===== src/rtl/log_sched_pkg.sv =====
// Shared types and defaults for the river-log lane scheduler.
package log_sched_pkg;
    localparam int NUM_LANES = 6;
    localparam int DIV_W     = 24;

    typedef enum logic [1:0] {
        ST_IDLE   = 2'd0,
        ST_LOAD   = 2'd1,
        ST_RUN    = 2'd2,
        ST_PAUSED = 2'd3
    } state_e;

    localparam logic [DIV_W-1:0] DEF_DIV0 = 24'd200000;
    localparam logic [DIV_W-1:0] DEF_DIV1 = 24'd100000;
    localparam logic [DIV_W-1:0] DEF_DIV2 = 24'd275000;
    localparam logic [DIV_W-1:0] DEF_DIV3 = 24'd190000;
    localparam logic [DIV_W-1:0] DEF_DIV4 = 24'd350000;
    localparam logic [DIV_W-1:0] DEF_DIV5 = 24'd150000;
    localparam logic [NUM_LANES-1:0] DEF_DIR_MASK = 6'b101010;
    localparam logic [DIV_W-1:0] DEF_MIN_DIV = 24'd1000;

    // Faster levels halve the period per step, but never below the floor.
    function automatic logic [DIV_W-1:0] scaled_div(input logic [DIV_W-1:0] base,
                                                    input logic [1:0] lvl,
                                                    input logic [DIV_W-1:0] floor_div);
        logic [DIV_W-1:0] shifted;
        shifted = base >> lvl;
        return (shifted < floor_div) ? floor_div : shifted;
    endfunction
endpackage


===== src/rtl/log_sched_if.sv =====
// Control/status bundle between the game logic and the log scheduler.
interface log_sched_if;
    logic                                 start;
    logic                                 pause;
    logic [1:0]                           level;
    logic                                 level_load;
    logic [2:0]                           frog_lane;
    logic                                 frog_on_log;
    logic [log_sched_pkg::NUM_LANES-1:0]  lane_step;
    logic [log_sched_pkg::NUM_LANES-1:0]  lane_dir;
    logic                                 carry_step;
    logic                                 carry_dir;
    logic                                 busy;
    logic [1:0]                           state;

    modport master (
        output start, pause, level, level_load, frog_lane, frog_on_log,
        input  lane_step, lane_dir, carry_step, carry_dir, busy, state
    );
    modport slave (
        input  start, pause, level, level_load, frog_lane, frog_on_log,
        output lane_step, lane_dir, carry_step, carry_dir, busy, state
    );
endinterface


===== src/rtl/lane_tick_gen.sv =====
// One lane's step timer: counts enabled cycles, strobes one cycle after reaching div.
module lane_tick_gen import log_sched_pkg::*; (
    input  logic             clk,
    input  logic             reset,
    input  logic             en,
    input  logic             clr,
    input  logic [DIV_W-1:0] div,
    output logic             step
);
    logic [DIV_W-1:0] cnt;
    logic             hit;

    // >= so a divider lowered below the running count fires immediately.
    assign hit = en && (cnt >= div);

    always_ff @(posedge clk) begin
        if (reset) begin
            cnt  <= '0;
            step <= 1'b0;
        end else begin
            step <= hit;
            if (clr || hit)
                cnt <= '0;
            else if (en)
                cnt <= cnt + 1'b1;
        end
    end
endmodule


===== src/rtl/log_scheduler.sv =====
// Loads per-lane step dividers for the selected speed level, then paces the six log lanes.
module log_scheduler import log_sched_pkg::*; #(
    parameter logic [DIV_W-1:0]     LANE_DIV0 = DEF_DIV0,
    parameter logic [DIV_W-1:0]     LANE_DIV1 = DEF_DIV1,
    parameter logic [DIV_W-1:0]     LANE_DIV2 = DEF_DIV2,
    parameter logic [DIV_W-1:0]     LANE_DIV3 = DEF_DIV3,
    parameter logic [DIV_W-1:0]     LANE_DIV4 = DEF_DIV4,
    parameter logic [DIV_W-1:0]     LANE_DIV5 = DEF_DIV5,
    parameter logic [NUM_LANES-1:0] DIR_MASK  = DEF_DIR_MASK,
    parameter logic [DIV_W-1:0]     MIN_DIV   = DEF_MIN_DIV
) (
    input  logic      clk,
    input  logic      reset,
    log_sched_if.slave bus
);
    localparam logic [1:0] S_IDLE   = ST_IDLE;
    localparam logic [1:0] S_LOAD   = ST_LOAD;
    localparam logic [1:0] S_RUN    = ST_RUN;
    localparam logic [1:0] S_PAUSED = ST_PAUSED;

    localparam logic [NUM_LANES-1:0][DIV_W-1:0] LANE_BASE =
        {LANE_DIV5, LANE_DIV4, LANE_DIV3, LANE_DIV2, LANE_DIV1, LANE_DIV0};

    logic [1:0]                        state_q, state_n;
    logic [1:0]                        level_q;
    logic [2:0]                        load_idx;
    logic [NUM_LANES-1:0][DIV_W-1:0]   div_q;
    logic [NUM_LANES-1:0]              step;
    logic                              go_load;
    logic                              run_en;

    always_comb begin
        state_n = state_q;
        go_load = 1'b0;
        case (state_q)
            S_IDLE: if (bus.start) begin
                state_n = S_LOAD;
                go_load = 1'b1;
            end
            S_LOAD: if (load_idx == 3'd5)
                state_n = bus.pause ? S_PAUSED : S_RUN;
            S_RUN, S_PAUSED: begin
                if (bus.level_load) begin
                    state_n = S_LOAD;
                    go_load = 1'b1;
                end else begin
                    state_n = bus.pause ? S_PAUSED : S_RUN;
                end
            end
            default: state_n = S_IDLE;
        endcase
    end

    // Counting only while staying in RUN keeps every registered step inside RUN.
    assign run_en = (state_q == S_RUN) && (state_n == S_RUN);

    always_ff @(posedge clk) begin
        if (reset) begin
            state_q  <= S_IDLE;
            level_q  <= 2'd0;
            load_idx <= 3'd0;
            div_q    <= '0;
        end else begin
            state_q <= state_n;
            if (go_load) begin
                level_q  <= bus.level;
                load_idx <= 3'd0;
            end else if (state_q == S_LOAD) begin
                div_q[load_idx] <= scaled_div(LANE_BASE[load_idx], level_q, MIN_DIV);
                load_idx        <= (load_idx == 3'd5) ? 3'd0 : load_idx + 3'd1;
            end
        end
    end

    lane_tick_gen u_lane [NUM_LANES-1:0] (
        .clk   (clk),
        .reset (reset),
        .en    (run_en),
        .clr   (go_load),
        .div   (div_q),
        .step  (step)
    );

    always_comb begin
        bus.carry_step = 1'b0;
        bus.carry_dir  = 1'b0;
        if (bus.frog_lane < 3'd6) begin
            bus.carry_step = step[bus.frog_lane] & bus.frog_on_log;
            bus.carry_dir  = DIR_MASK[bus.frog_lane];
        end
    end

    assign bus.lane_step = step;
    assign bus.lane_dir  = DIR_MASK;
    assign bus.busy      = (state_q == S_LOAD);
    assign bus.state     = state_q;
endmodule


===== src/flat_wrapper.sv =====
// flat-port wrapper written by rule: the top's interface ports become plain ports
module log_scheduler_flat import log_sched_pkg::*;
#(
    parameter logic [DIV_W-1:0]     LANE_DIV0 = DEF_DIV0,
    parameter logic [DIV_W-1:0]     LANE_DIV1 = DEF_DIV1,
    parameter logic [DIV_W-1:0]     LANE_DIV2 = DEF_DIV2,
    parameter logic [DIV_W-1:0]     LANE_DIV3 = DEF_DIV3,
    parameter logic [DIV_W-1:0]     LANE_DIV4 = DEF_DIV4,
    parameter logic [DIV_W-1:0]     LANE_DIV5 = DEF_DIV5,
    parameter logic [NUM_LANES-1:0] DIR_MASK  = DEF_DIR_MASK,
    parameter logic [DIV_W-1:0]     MIN_DIV   = DEF_MIN_DIV
)
  (clk, reset, bus_start, bus_pause, bus_level, bus_level_load, bus_frog_lane, bus_frog_on_log, bus_lane_step, bus_lane_dir, bus_carry_step, bus_carry_dir, bus_busy, bus_state);
  log_sched_if bus_i ();
  input  logic clk;
  input  logic reset;
  input wire logic [$bits(bus_i.start)-1:0] bus_start;
  input wire logic [$bits(bus_i.pause)-1:0] bus_pause;
  input wire logic [$bits(bus_i.level)-1:0] bus_level;
  input wire logic [$bits(bus_i.level_load)-1:0] bus_level_load;
  input wire logic [$bits(bus_i.frog_lane)-1:0] bus_frog_lane;
  input wire logic [$bits(bus_i.frog_on_log)-1:0] bus_frog_on_log;
  output wire logic [$bits(bus_i.lane_step)-1:0] bus_lane_step;
  output wire logic [$bits(bus_i.lane_dir)-1:0] bus_lane_dir;
  output wire logic [$bits(bus_i.carry_step)-1:0] bus_carry_step;
  output wire logic [$bits(bus_i.carry_dir)-1:0] bus_carry_dir;
  output wire logic [$bits(bus_i.busy)-1:0] bus_busy;
  output wire logic [$bits(bus_i.state)-1:0] bus_state;
  assign bus_i.start = bus_start;
  assign bus_i.pause = bus_pause;
  assign bus_i.level = bus_level;
  assign bus_i.level_load = bus_level_load;
  assign bus_i.frog_lane = bus_frog_lane;
  assign bus_i.frog_on_log = bus_frog_on_log;
  assign bus_lane_step = bus_i.lane_step;
  assign bus_lane_dir = bus_i.lane_dir;
  assign bus_carry_step = bus_i.carry_step;
  assign bus_carry_dir = bus_i.carry_dir;
  assign bus_busy = bus_i.busy;
  assign bus_state = bus_i.state;
  log_scheduler #(.LANE_DIV0(LANE_DIV0), .LANE_DIV1(LANE_DIV1), .LANE_DIV2(LANE_DIV2), .LANE_DIV3(LANE_DIV3), .LANE_DIV4(LANE_DIV4), .LANE_DIV5(LANE_DIV5), .DIR_MASK(DIR_MASK), .MIN_DIV(MIN_DIV)) u_core (.clk(clk), .reset(reset), .bus(bus_i));
endmodule

===== config.mk =====
export PLATFORM = asap7
export DESIGN_NAME = log_scheduler_flat
export DESIGN_NICKNAME = d
export VERILOG_FILES = /design/src/rtl/log_sched_pkg.sv /design/src/rtl/log_sched_if.sv /design/src/rtl/lane_tick_gen.sv /design/src/rtl/log_scheduler.sv /design/src/flat_wrapper.sv
export SDC_FILE = /design/constraint.sdc
export NUM_CORES = 1
export LEC_CHECK = 0
export BUFFER_PORTS_ARGS = -buffer_cell BUFx2_ASAP7_75t_R
export CORE_ASPECT_RATIO = 1.25
export CORE_UTILIZATION = 60
export CORNER = TC
export DETAILED_ROUTE_END_ITERATION = 12
export PLACE_DENSITY_LB_ADDON = 0.3
export SYNTH_ARGS = -nofsm -noshare
export SYNTH_HDL_FRONTEND = slang
export SYNTH_HIERARCHICAL = 1
export SYNTH_MINIMUM_KEEP_SIZE = 0
export SYNTH_SLANG_ARGS = --single-unit

===== constraint.sdc =====
# times in ps, capacitances in fF
create_clock -name clk -period 690 [get_ports clk]
set_input_delay 69 -clock clk [delete_from_list [all_inputs] [get_ports clk]]
set_output_delay 69 -clock clk [all_outputs]
set_load 3 [all_outputs]

==> impl_metrics.py, run 1 <==
metrics = {
    "floorplanning": {
        "dieWidth_um": 19.55,
        "ios": 28,
        "core_region_area_um2": 377.9,
        "rows": 80,
        "die-area_um2": 468.0,
        "start_util_pct": 61.13,
        "die_h_um": 23.94,
    },
    "drt": {
        "ant_nets": 0,
        "num_vias": 15229,
        "wire_per_inst_um": 2.086,
        "dr.pass1.iters": 4,
        "drtIter0Drc": 319,
        "drt-total-wl_um": 4080,
        "via_per_inst": 7.786,
        "drc": 0,
    },
    "sta": {
        "rsz0062_at_grt": "no",
        "fmax_ghz": 1.843,
        "timing.hold.ws_ps": 15.43,
        "slew_violations": 0,
        "relSlewSlack_pct": 18.82,
        "skew_ps": 8.102,
        "finalSetupViolCount": 0,
        "fin_crit_ps": 542.6,
        "worst_pin_slew_ps": 259.8,
        "finalHoldViolations": 0,
        "setup_tns_ps": 0,
        "post-route-period-util_pct": 78.63,
    },
    "power_and_ir_drop": {
        "power.density_mw_per_mm2": 4115,
        "ir_drop_mv": 2.577,
        "p_leak_nw": 234.0,
    },
    "synth": {
        "synth_common_cells": "285 x DFFHQNx1, 158 x INVx1, 153 x NAND2x1, 118 x AND3x1, 109 x OA211x2",
        "async_reset_ff_share_pct": 0,
        "synth_cells": 1769,
        "syn_area_um2": 231.0,
        "yosysSeqAreaShare_pct": 35.97,
        "syn_avg_cell_area_um2": 0.1306,
        "yosysTopAreaCell": "DFFHQNx1",
        "synth_cell_types": 43,
        "yosys_warnings": 39,
        "synth_area_leaders": "DFFHQNx1 36%, NAND2x1 5.8%, XNOR2x2 5.6%, OA211x2 5.5%, AND3x1 4.5%",
        "synthMostInstantiatedCell": "DFFHQNx1",
        "yosysTopAreaCellShare_pct": 35.97,
        "ys_seq_elements": 285,
        "ys_dominant_reg_cell": "DFFHQNx1",
    },
    "clock_tree": {
        "cts_max_path_buffers": 3,
        "ctsHoldBuffers": 0,
        "root_buffer": "BUFx8",
        "cts_sinks": 285,
        "clkLatencyLatePin_ps": 86,
        "cts_made_buffers": 17,
        "cts_resized": 0,
        "clkTransAtPathRegs_ps": 16,
        "htreeDepth": 1,
        "cts_setup_buffers": 0,
        "cts_tree": "built",
    },
    "setup_path": {
        "cp-end-kind": "flop",
        "critPathKind": "flop to flop",
        "crit_slowest_cell": "OR4x2",
        "critPathArrivalTime_ps": 615,
        "cp_max_fo": 24,
        "worst_ep_required_time_ps": 763,
        "slowest_delay_ps": 70,
        "crit_chain": "INVx2 -> OR4x1 -> INVx1 -> BUFx3 -> INVx3 -> OR5x2 -> OR4x2 -> OR4x2 -> OR5x1 -> XOR2x2 -> AND2x2",
        "cp_common_cell": "OR4x2",
        "start_kind": "flop",
    },
    "grt": {
        "grt_pass1_wl_um": 6493,
        "grt_usage_pct": 10.30,
        "grt_pass1_vias": 13850,
        "grt-ovfl-total": 0,
        "grt_max_degree": 63,
    },
    "placed_design": {
        "dp.final_hpwl_um": 2919,
        "gp_congestion": 0.5666,
        "io_buffer_count": 21,
    },
    "final_layout": {
        "drive_above_1_share_pct": 33.74,
        "fin_nets": 1797,
        "antenna_cells": 0,
        "syn_to_final_growth_pct": 3.875,
    },
    "worst_hold_path": {
        "hold_class": "primary input to flop",
    },
    "run": {
        "max-cap-violations": 0,
    },
    "status": {
        "status": "complete, no violations",
    },
}
[layer usage]
metal	GRT usage [%]	vias up	routed length, um
M6	0	0	0
M4	1.303	46	290
M1	-	6146	-
M3	22.90	672	2132
M7	0	-	0
M5	1.739	0	73
M2	23.70	8365	1584
[worst paths after layout]
| path | startpoint | to | slack, ps | cells past startpoint |
|---|---|---|---|---|
| min reg2reg | u_core/div_q[3] | u_core/div_q[3] | 62 | 1 |
| max | u_core/bus.state[0] | u_core/u_lane[4]/cnt[17] | 147 | 11 |
| max reg2reg | u_core/bus.state[0] | u_core/u_lane[4]/cnt[17] | 147 | 11 |
| min | bus_level_load | u_core/bus.state[1] | 15 | 3 |
[placed cells by master (no fill, tap or decap), drive strengths merged]
cell type and count:
AND2 93, AND3 118, AND4 19, AO21 53
AO211 2, AO22 24, AO221 7, AO31 12
AO32 24, AOI21 6, AOI211 2, AOI22 1
AOI221 6, BUF 58, CKINVDC 1, DFFHQN 285
INV 168, MAJ 36, NAND2 153, NOR2 53
NOR3 1, OA21 17, OA211 109, OA22 24
OAI21 24, OAI22 12, OR2 87, OR3 81
OR4 75, OR5 45, TIEHI 3, TIELO 69
XNOR2 80, XOR2 48
[state kept, by name (all words and copies together), names as in the netlist, named ones only]
register and cells:
u_core/bus.state 2, u_core/u_lane/cnt 144, u_core/load_idx 3, u_core/u_lane/step 6
u_core/div_q 114, u_core/level_q 2
[critical path, delay by kind of cell, from the launching register on]
family                 cells  cell delay [ps]
XOR/XNOR                   1               37
flip-flops                 1               69
AND/OR/NAND/NOR            6              306
buffers and inverters      4              101
[through the flow]
step / setup WS [ps] / std cells / instance area (um2) / utilization [%] / total power [W]
final: 147.4 / 1956 / 240.0 / 63.50 / 0.0009876
after global routing: 134.8 / 1956 / 240.0 / 63.50 / 0.001007
after CTS: 152.4 / 1956 / 240.0 / 63.50 / 0.0009901
after detailed placement: 147.3 / 1927 / 232.7 / 61.57 / 0.0006204
after global placement: 152.4 / 1927 / 232.7 / 61.57 / 0.0006198
after floorplan: 130.4 / 1839 / 234.1 / - / 0.0006078
[power breakdown]
part,internal (W),switching (W)
combinational,0.0000386,0.0000585
clock,0.000210,0.000173
sequential,0.000501,0.00000634
[area by class of cell]
class | count | area [um2]
clock inverter | 3 | 0.4666
sequential | 285 | 83.11
timing repair buffer | 32 | 2.493
tap | 160 | 4.666
multi-input combinational | 1212 | 131.8
inverter | 166 | 7.480
tie | 72 | 3.149
clock buffer | 26 | 6.838
fill | 1977 | 137.9
[logic make-up after synthesis]
group,count (synthesis),synth area share [%]
and+or+nand+nor,725,28.88
adders and majority gates,36,2.045
buffers and inverters,270,6.948
AOI/OAI and AO/OA,323,17.23
DFF,285,35.97
xor gates and xnor gates,128,8.886
other,2,0.03786
Note: power is estimated with default switching activity, not from simulation.
==> run 2: changes to the inputs <==
- ABC_AREA: default -> 1
- clock period: 690 -> 530 ps (I/O delays scaled with it)
==> impl_metrics.py, run 2 <==
metrics = {
    "status": {
        "status": "complete, no violations",
    },
    "setup_path": {
        "cp_common_cell": "INVx1",
        "slowest_delay_ps": 73,
        "cp_max_fo": 18,
        "cp-end-kind": "flop",
        "start_kind": "flop",
        "critPathBufInv": 4,
        "crit_chain": "INVx1 -> AO21x1 -> OAI21x1 -> INVx1 -> AOI221x1 -> AND3x1 -> BUFx6f -> INVx1 -> NOR3x1 -> NAND3x1 -> NOR3x1 -> AND4x1 -> XOR2x2 -> NOR2x1",
        "crit_slowest_cell": "DFFHQNx1",
        "critPathKind": "flop to flop",
        "worst_ep_required_time_ps": 599,
        "critPathArrivalTime_ps": 560,
        "path_delay_family": "simple AND/OR/NAND/NOR gates",
    },
    "final_layout": {
        "drive_above_1_share_pct": 21.36,
        "layout_commonest_cell": "NOR2x1",
        "antenna_cells": 0,
        "fin_nets": 2318,
        "reg_top3": "u_core/u_lane/cnt (144), u_core/div_q (114), u_core/u_lane/step (6)",
        "finalNonFillerCells": 2493,
        "largest_reg_flops": 144,
        "regMostFlops": "u_core/u_lane/cnt",
        "syn_to_final_growth_pct": 3.222,
        "final_cell_mix": "380 x NOR2x1, 293 x INVx1, 284 x DFFHQNx1",
    },
    "floorplanning": {
        "die-area_um2": 555.3,
        "die_h_um": 26.10,
        "dieWidth_um": 21.28,
        "core_region_area_um2": 456.8,
        "rows": 88,
        "ios": 28,
        "start_util_pct": 61.03,
    },
    "sta": {
        "skew_ps": 9.527,
        "finalSetupViolCount": 0,
        "finalHoldViolations": 0,
        "post-route-period-util_pct": 92.68,
        "slew_violations": 0,
        "fmax_ghz": 2.036,
        "worst_pin_slew_ps": 154.1,
        "rsz0062_at_grt": "no",
        "fin_crit_ps": 491.2,
        "relSlewSlack_pct": 51.83,
        "setup_tns_ps": 0,
    },
    "synth": {
        "synth_area_leaders": "DFFHQNx1 30%, NOR2x1 12%, XOR2x2 6.7%, AOI21x1 6.2%, OAI21x1 6.0%",
        "yosys_warnings": 39,
        "synthMostInstantiatedCell": "NOR2x1",
        "ys_dominant_reg_cell": "DFFHQNx1",
        "yosysSeqAreaShare_pct": 29.81,
        "syn_avg_cell_area_um2": 0.1232,
        "synth_cells": 2263,
        "yosysTopAreaCell": "DFFHQNx1",
        "synth_common_cells": "380 x NOR2x1, 294 x INVx1, 285 x DFFHQNx1, 182 x NAND2x1, 149 x AOI21x1",
        "yosysTopAreaCellShare_pct": 29.81,
        "ys_seq_elements": 285,
        "synth_cell_types": 38,
        "async_reset_ff_share_pct": 0,
        "syn_area_um2": 278.7,
    },
    "clock_tree": {
        "cts_sinks": 285,
        "clkLatencyLatePin_ps": 88,
        "cts_resized": 0,
        "cts_max_path_buffers": 3,
        "clkTransAtPathRegs_ps": 18,
        "root_buffer": "BUFx8",
        "cts_made_buffers": 17,
        "cts_tree": "built",
        "htreeDepth": 1,
    },
    "power_and_ir_drop": {
        "seq_power_share_pct": 50.0,
        "power.density_mw_per_mm2": 4606,
        "ir_drop_mv": 2.750,
        "switching_power_w": 0.0003579,
        "comb_power_share_pct": 14.2,
        "p_sw_share_pct": 27.00,
        "p_clk_share_pct": 35.8,
        "p_leak_nw": 268.3,
        "p_int_w": 0.0009672,
    },
    "grt": {
        "grt-ovfl-total": 0,
        "grt_usage_pct": 10.52,
        "grt_max_degree": 36,
        "grt_pass1_vias": 16900,
        "grt_pass1_wl_um": 7814,
    },
    "drt": {
        "wire_per_inst_um": 1.936,
        "drt-total-wl_um": 4827,
        "ant_nets": 0,
        "dr.pass1.iters": 4,
        "num_vias": 17447,
        "via_per_inst": 6.998,
        "drc": 0,
        "drtIter0Drc": 303,
    },
    "placed_design": {
        "dp.final_hpwl_um": 3663,
        "io_buffer_count": 21,
        "gp_congestion": 0.5942,
        "dp_cells": 2462,
    },
    "run": {
        "max-cap-violations": 0,
    },
    "worst_hold_path": {
        "hold_class": "primary input to flop",
    },
}
run 2: cell types whose count changed in the layout (fill, tap and decap cells not counted), moves of 54 or more:
cell / previous run / this run
OA21x2: 17 / 145
NOR2x1: 52 / 380
OA211x2: 109 / 1
OR3x1: 81 / 27
OR2x2: 87 / 2
INVx1: 157 / 293
AND3x1: 118 / 21
XOR2x2: 48 / 116
OAI21x1: 24 / 143
OR4x1: 63 / 6
NOR3x1: 0 / 54
AOI21x1: 6 / 149
run 2: timing repair:
action	4_1_cts	5_1_grt
setup buffers	0	0
hold endpoints to repair	1	1
hold buffers	1	1
run 2: cell type report:
class,instances,area [um2]
Multi-Input combinational cell,1573,172.2
Fill cell,2420,169.0
Sequential cell,285,83.12
Inverter,306,13.63
Clock buffer,26,6.371
Tap cell,176,5.132
Tie cell,84,3.674
Timing Repair Buffer,40,3.281
Clock inverter,3,0.2916
run 2: power by group through the flow:
stage	sequential (W)	clock [W]	combinational, W
floorplan	0.000682	0	0.000174
global placement	0.000684	0	0.000186
detailed placement	0.000684	0	0.000188
CTS	0.000663	0.000480	0.000188
global route	0.000661	0.000497	0.000197
finish	0.000662	0.000475	0.000188
run 2: per-stage QoR:
step / setup WS [ps] / utilization (%) / cell area (um2) / hold WS, ps / total power (W)
floorplan: 29.42 / - / 282.3 / 50.41 / 0.0008555
global placement: 58.87 / 61.50 / 280.9 / 53.77 / 0.0008695
detailed placement: 47.19 / 61.50 / 280.9 / 53.98 / 0.0008718
CTS: 45.66 / 62.98 / 287.6 / 1.999 / 0.001332
global route: 16.44 / 62.99 / 287.7 / 3.048 / 0.001355
finish: 38.79 / 62.99 / 287.7 / 7.745 / 0.001325
run 2: worst reg2reg max path: cells and delay by family, from the launching register on:
family | cells | stage delay [ps]
buffers and inverters | 4 | 110
AND/OR/NAND/NOR | 6 | 182
XOR/XNOR | 1 | 33
flip-flops | 1 | 73
AO/OA/AOI/OAI | 3 | 74
run 2: metal layers:
layer / routed length [um] / up-vias / global-route usage [%]
M7: 0 / - / 0
M6: 0 / 0 / 0
M5: 90 / 0 / 1.743
M4: 236 / 45 / 1.151
M3: 2742 / 492 / 25.57
M2: 1757 / 9681 / 21.61
M1: - / 7229 / -
run 2: path summary, 6_finish.rpt:
path | startpoint | endpoint | slack [ps] | cells past startpoint
max | u_core/bus.state[1] | u_core/u_lane[4]/cnt[16] | 39 | 14
min | bus_level[0] | u_core/level_q[0] | 8 | 3
max reg2reg | u_core/bus.state[1] | u_core/u_lane[4]/cnt[16] | 39 | 14
min reg2reg | u_core/div_q[137] | u_core/div_q[137] | 53 | 1
run 2: kinds of logic (layout without fill, tap and decap cells):
family          count (synthesis)  in the layout  share of synthesized area, %
xor+xnor                      176            176                         10.13
simple gates                  851            851                         30.43
other cells                     2             84                       0.03138
buf+inv                       403            375                         8.369
flops                         285            285                         29.81
compound gates                546            546                         21.23
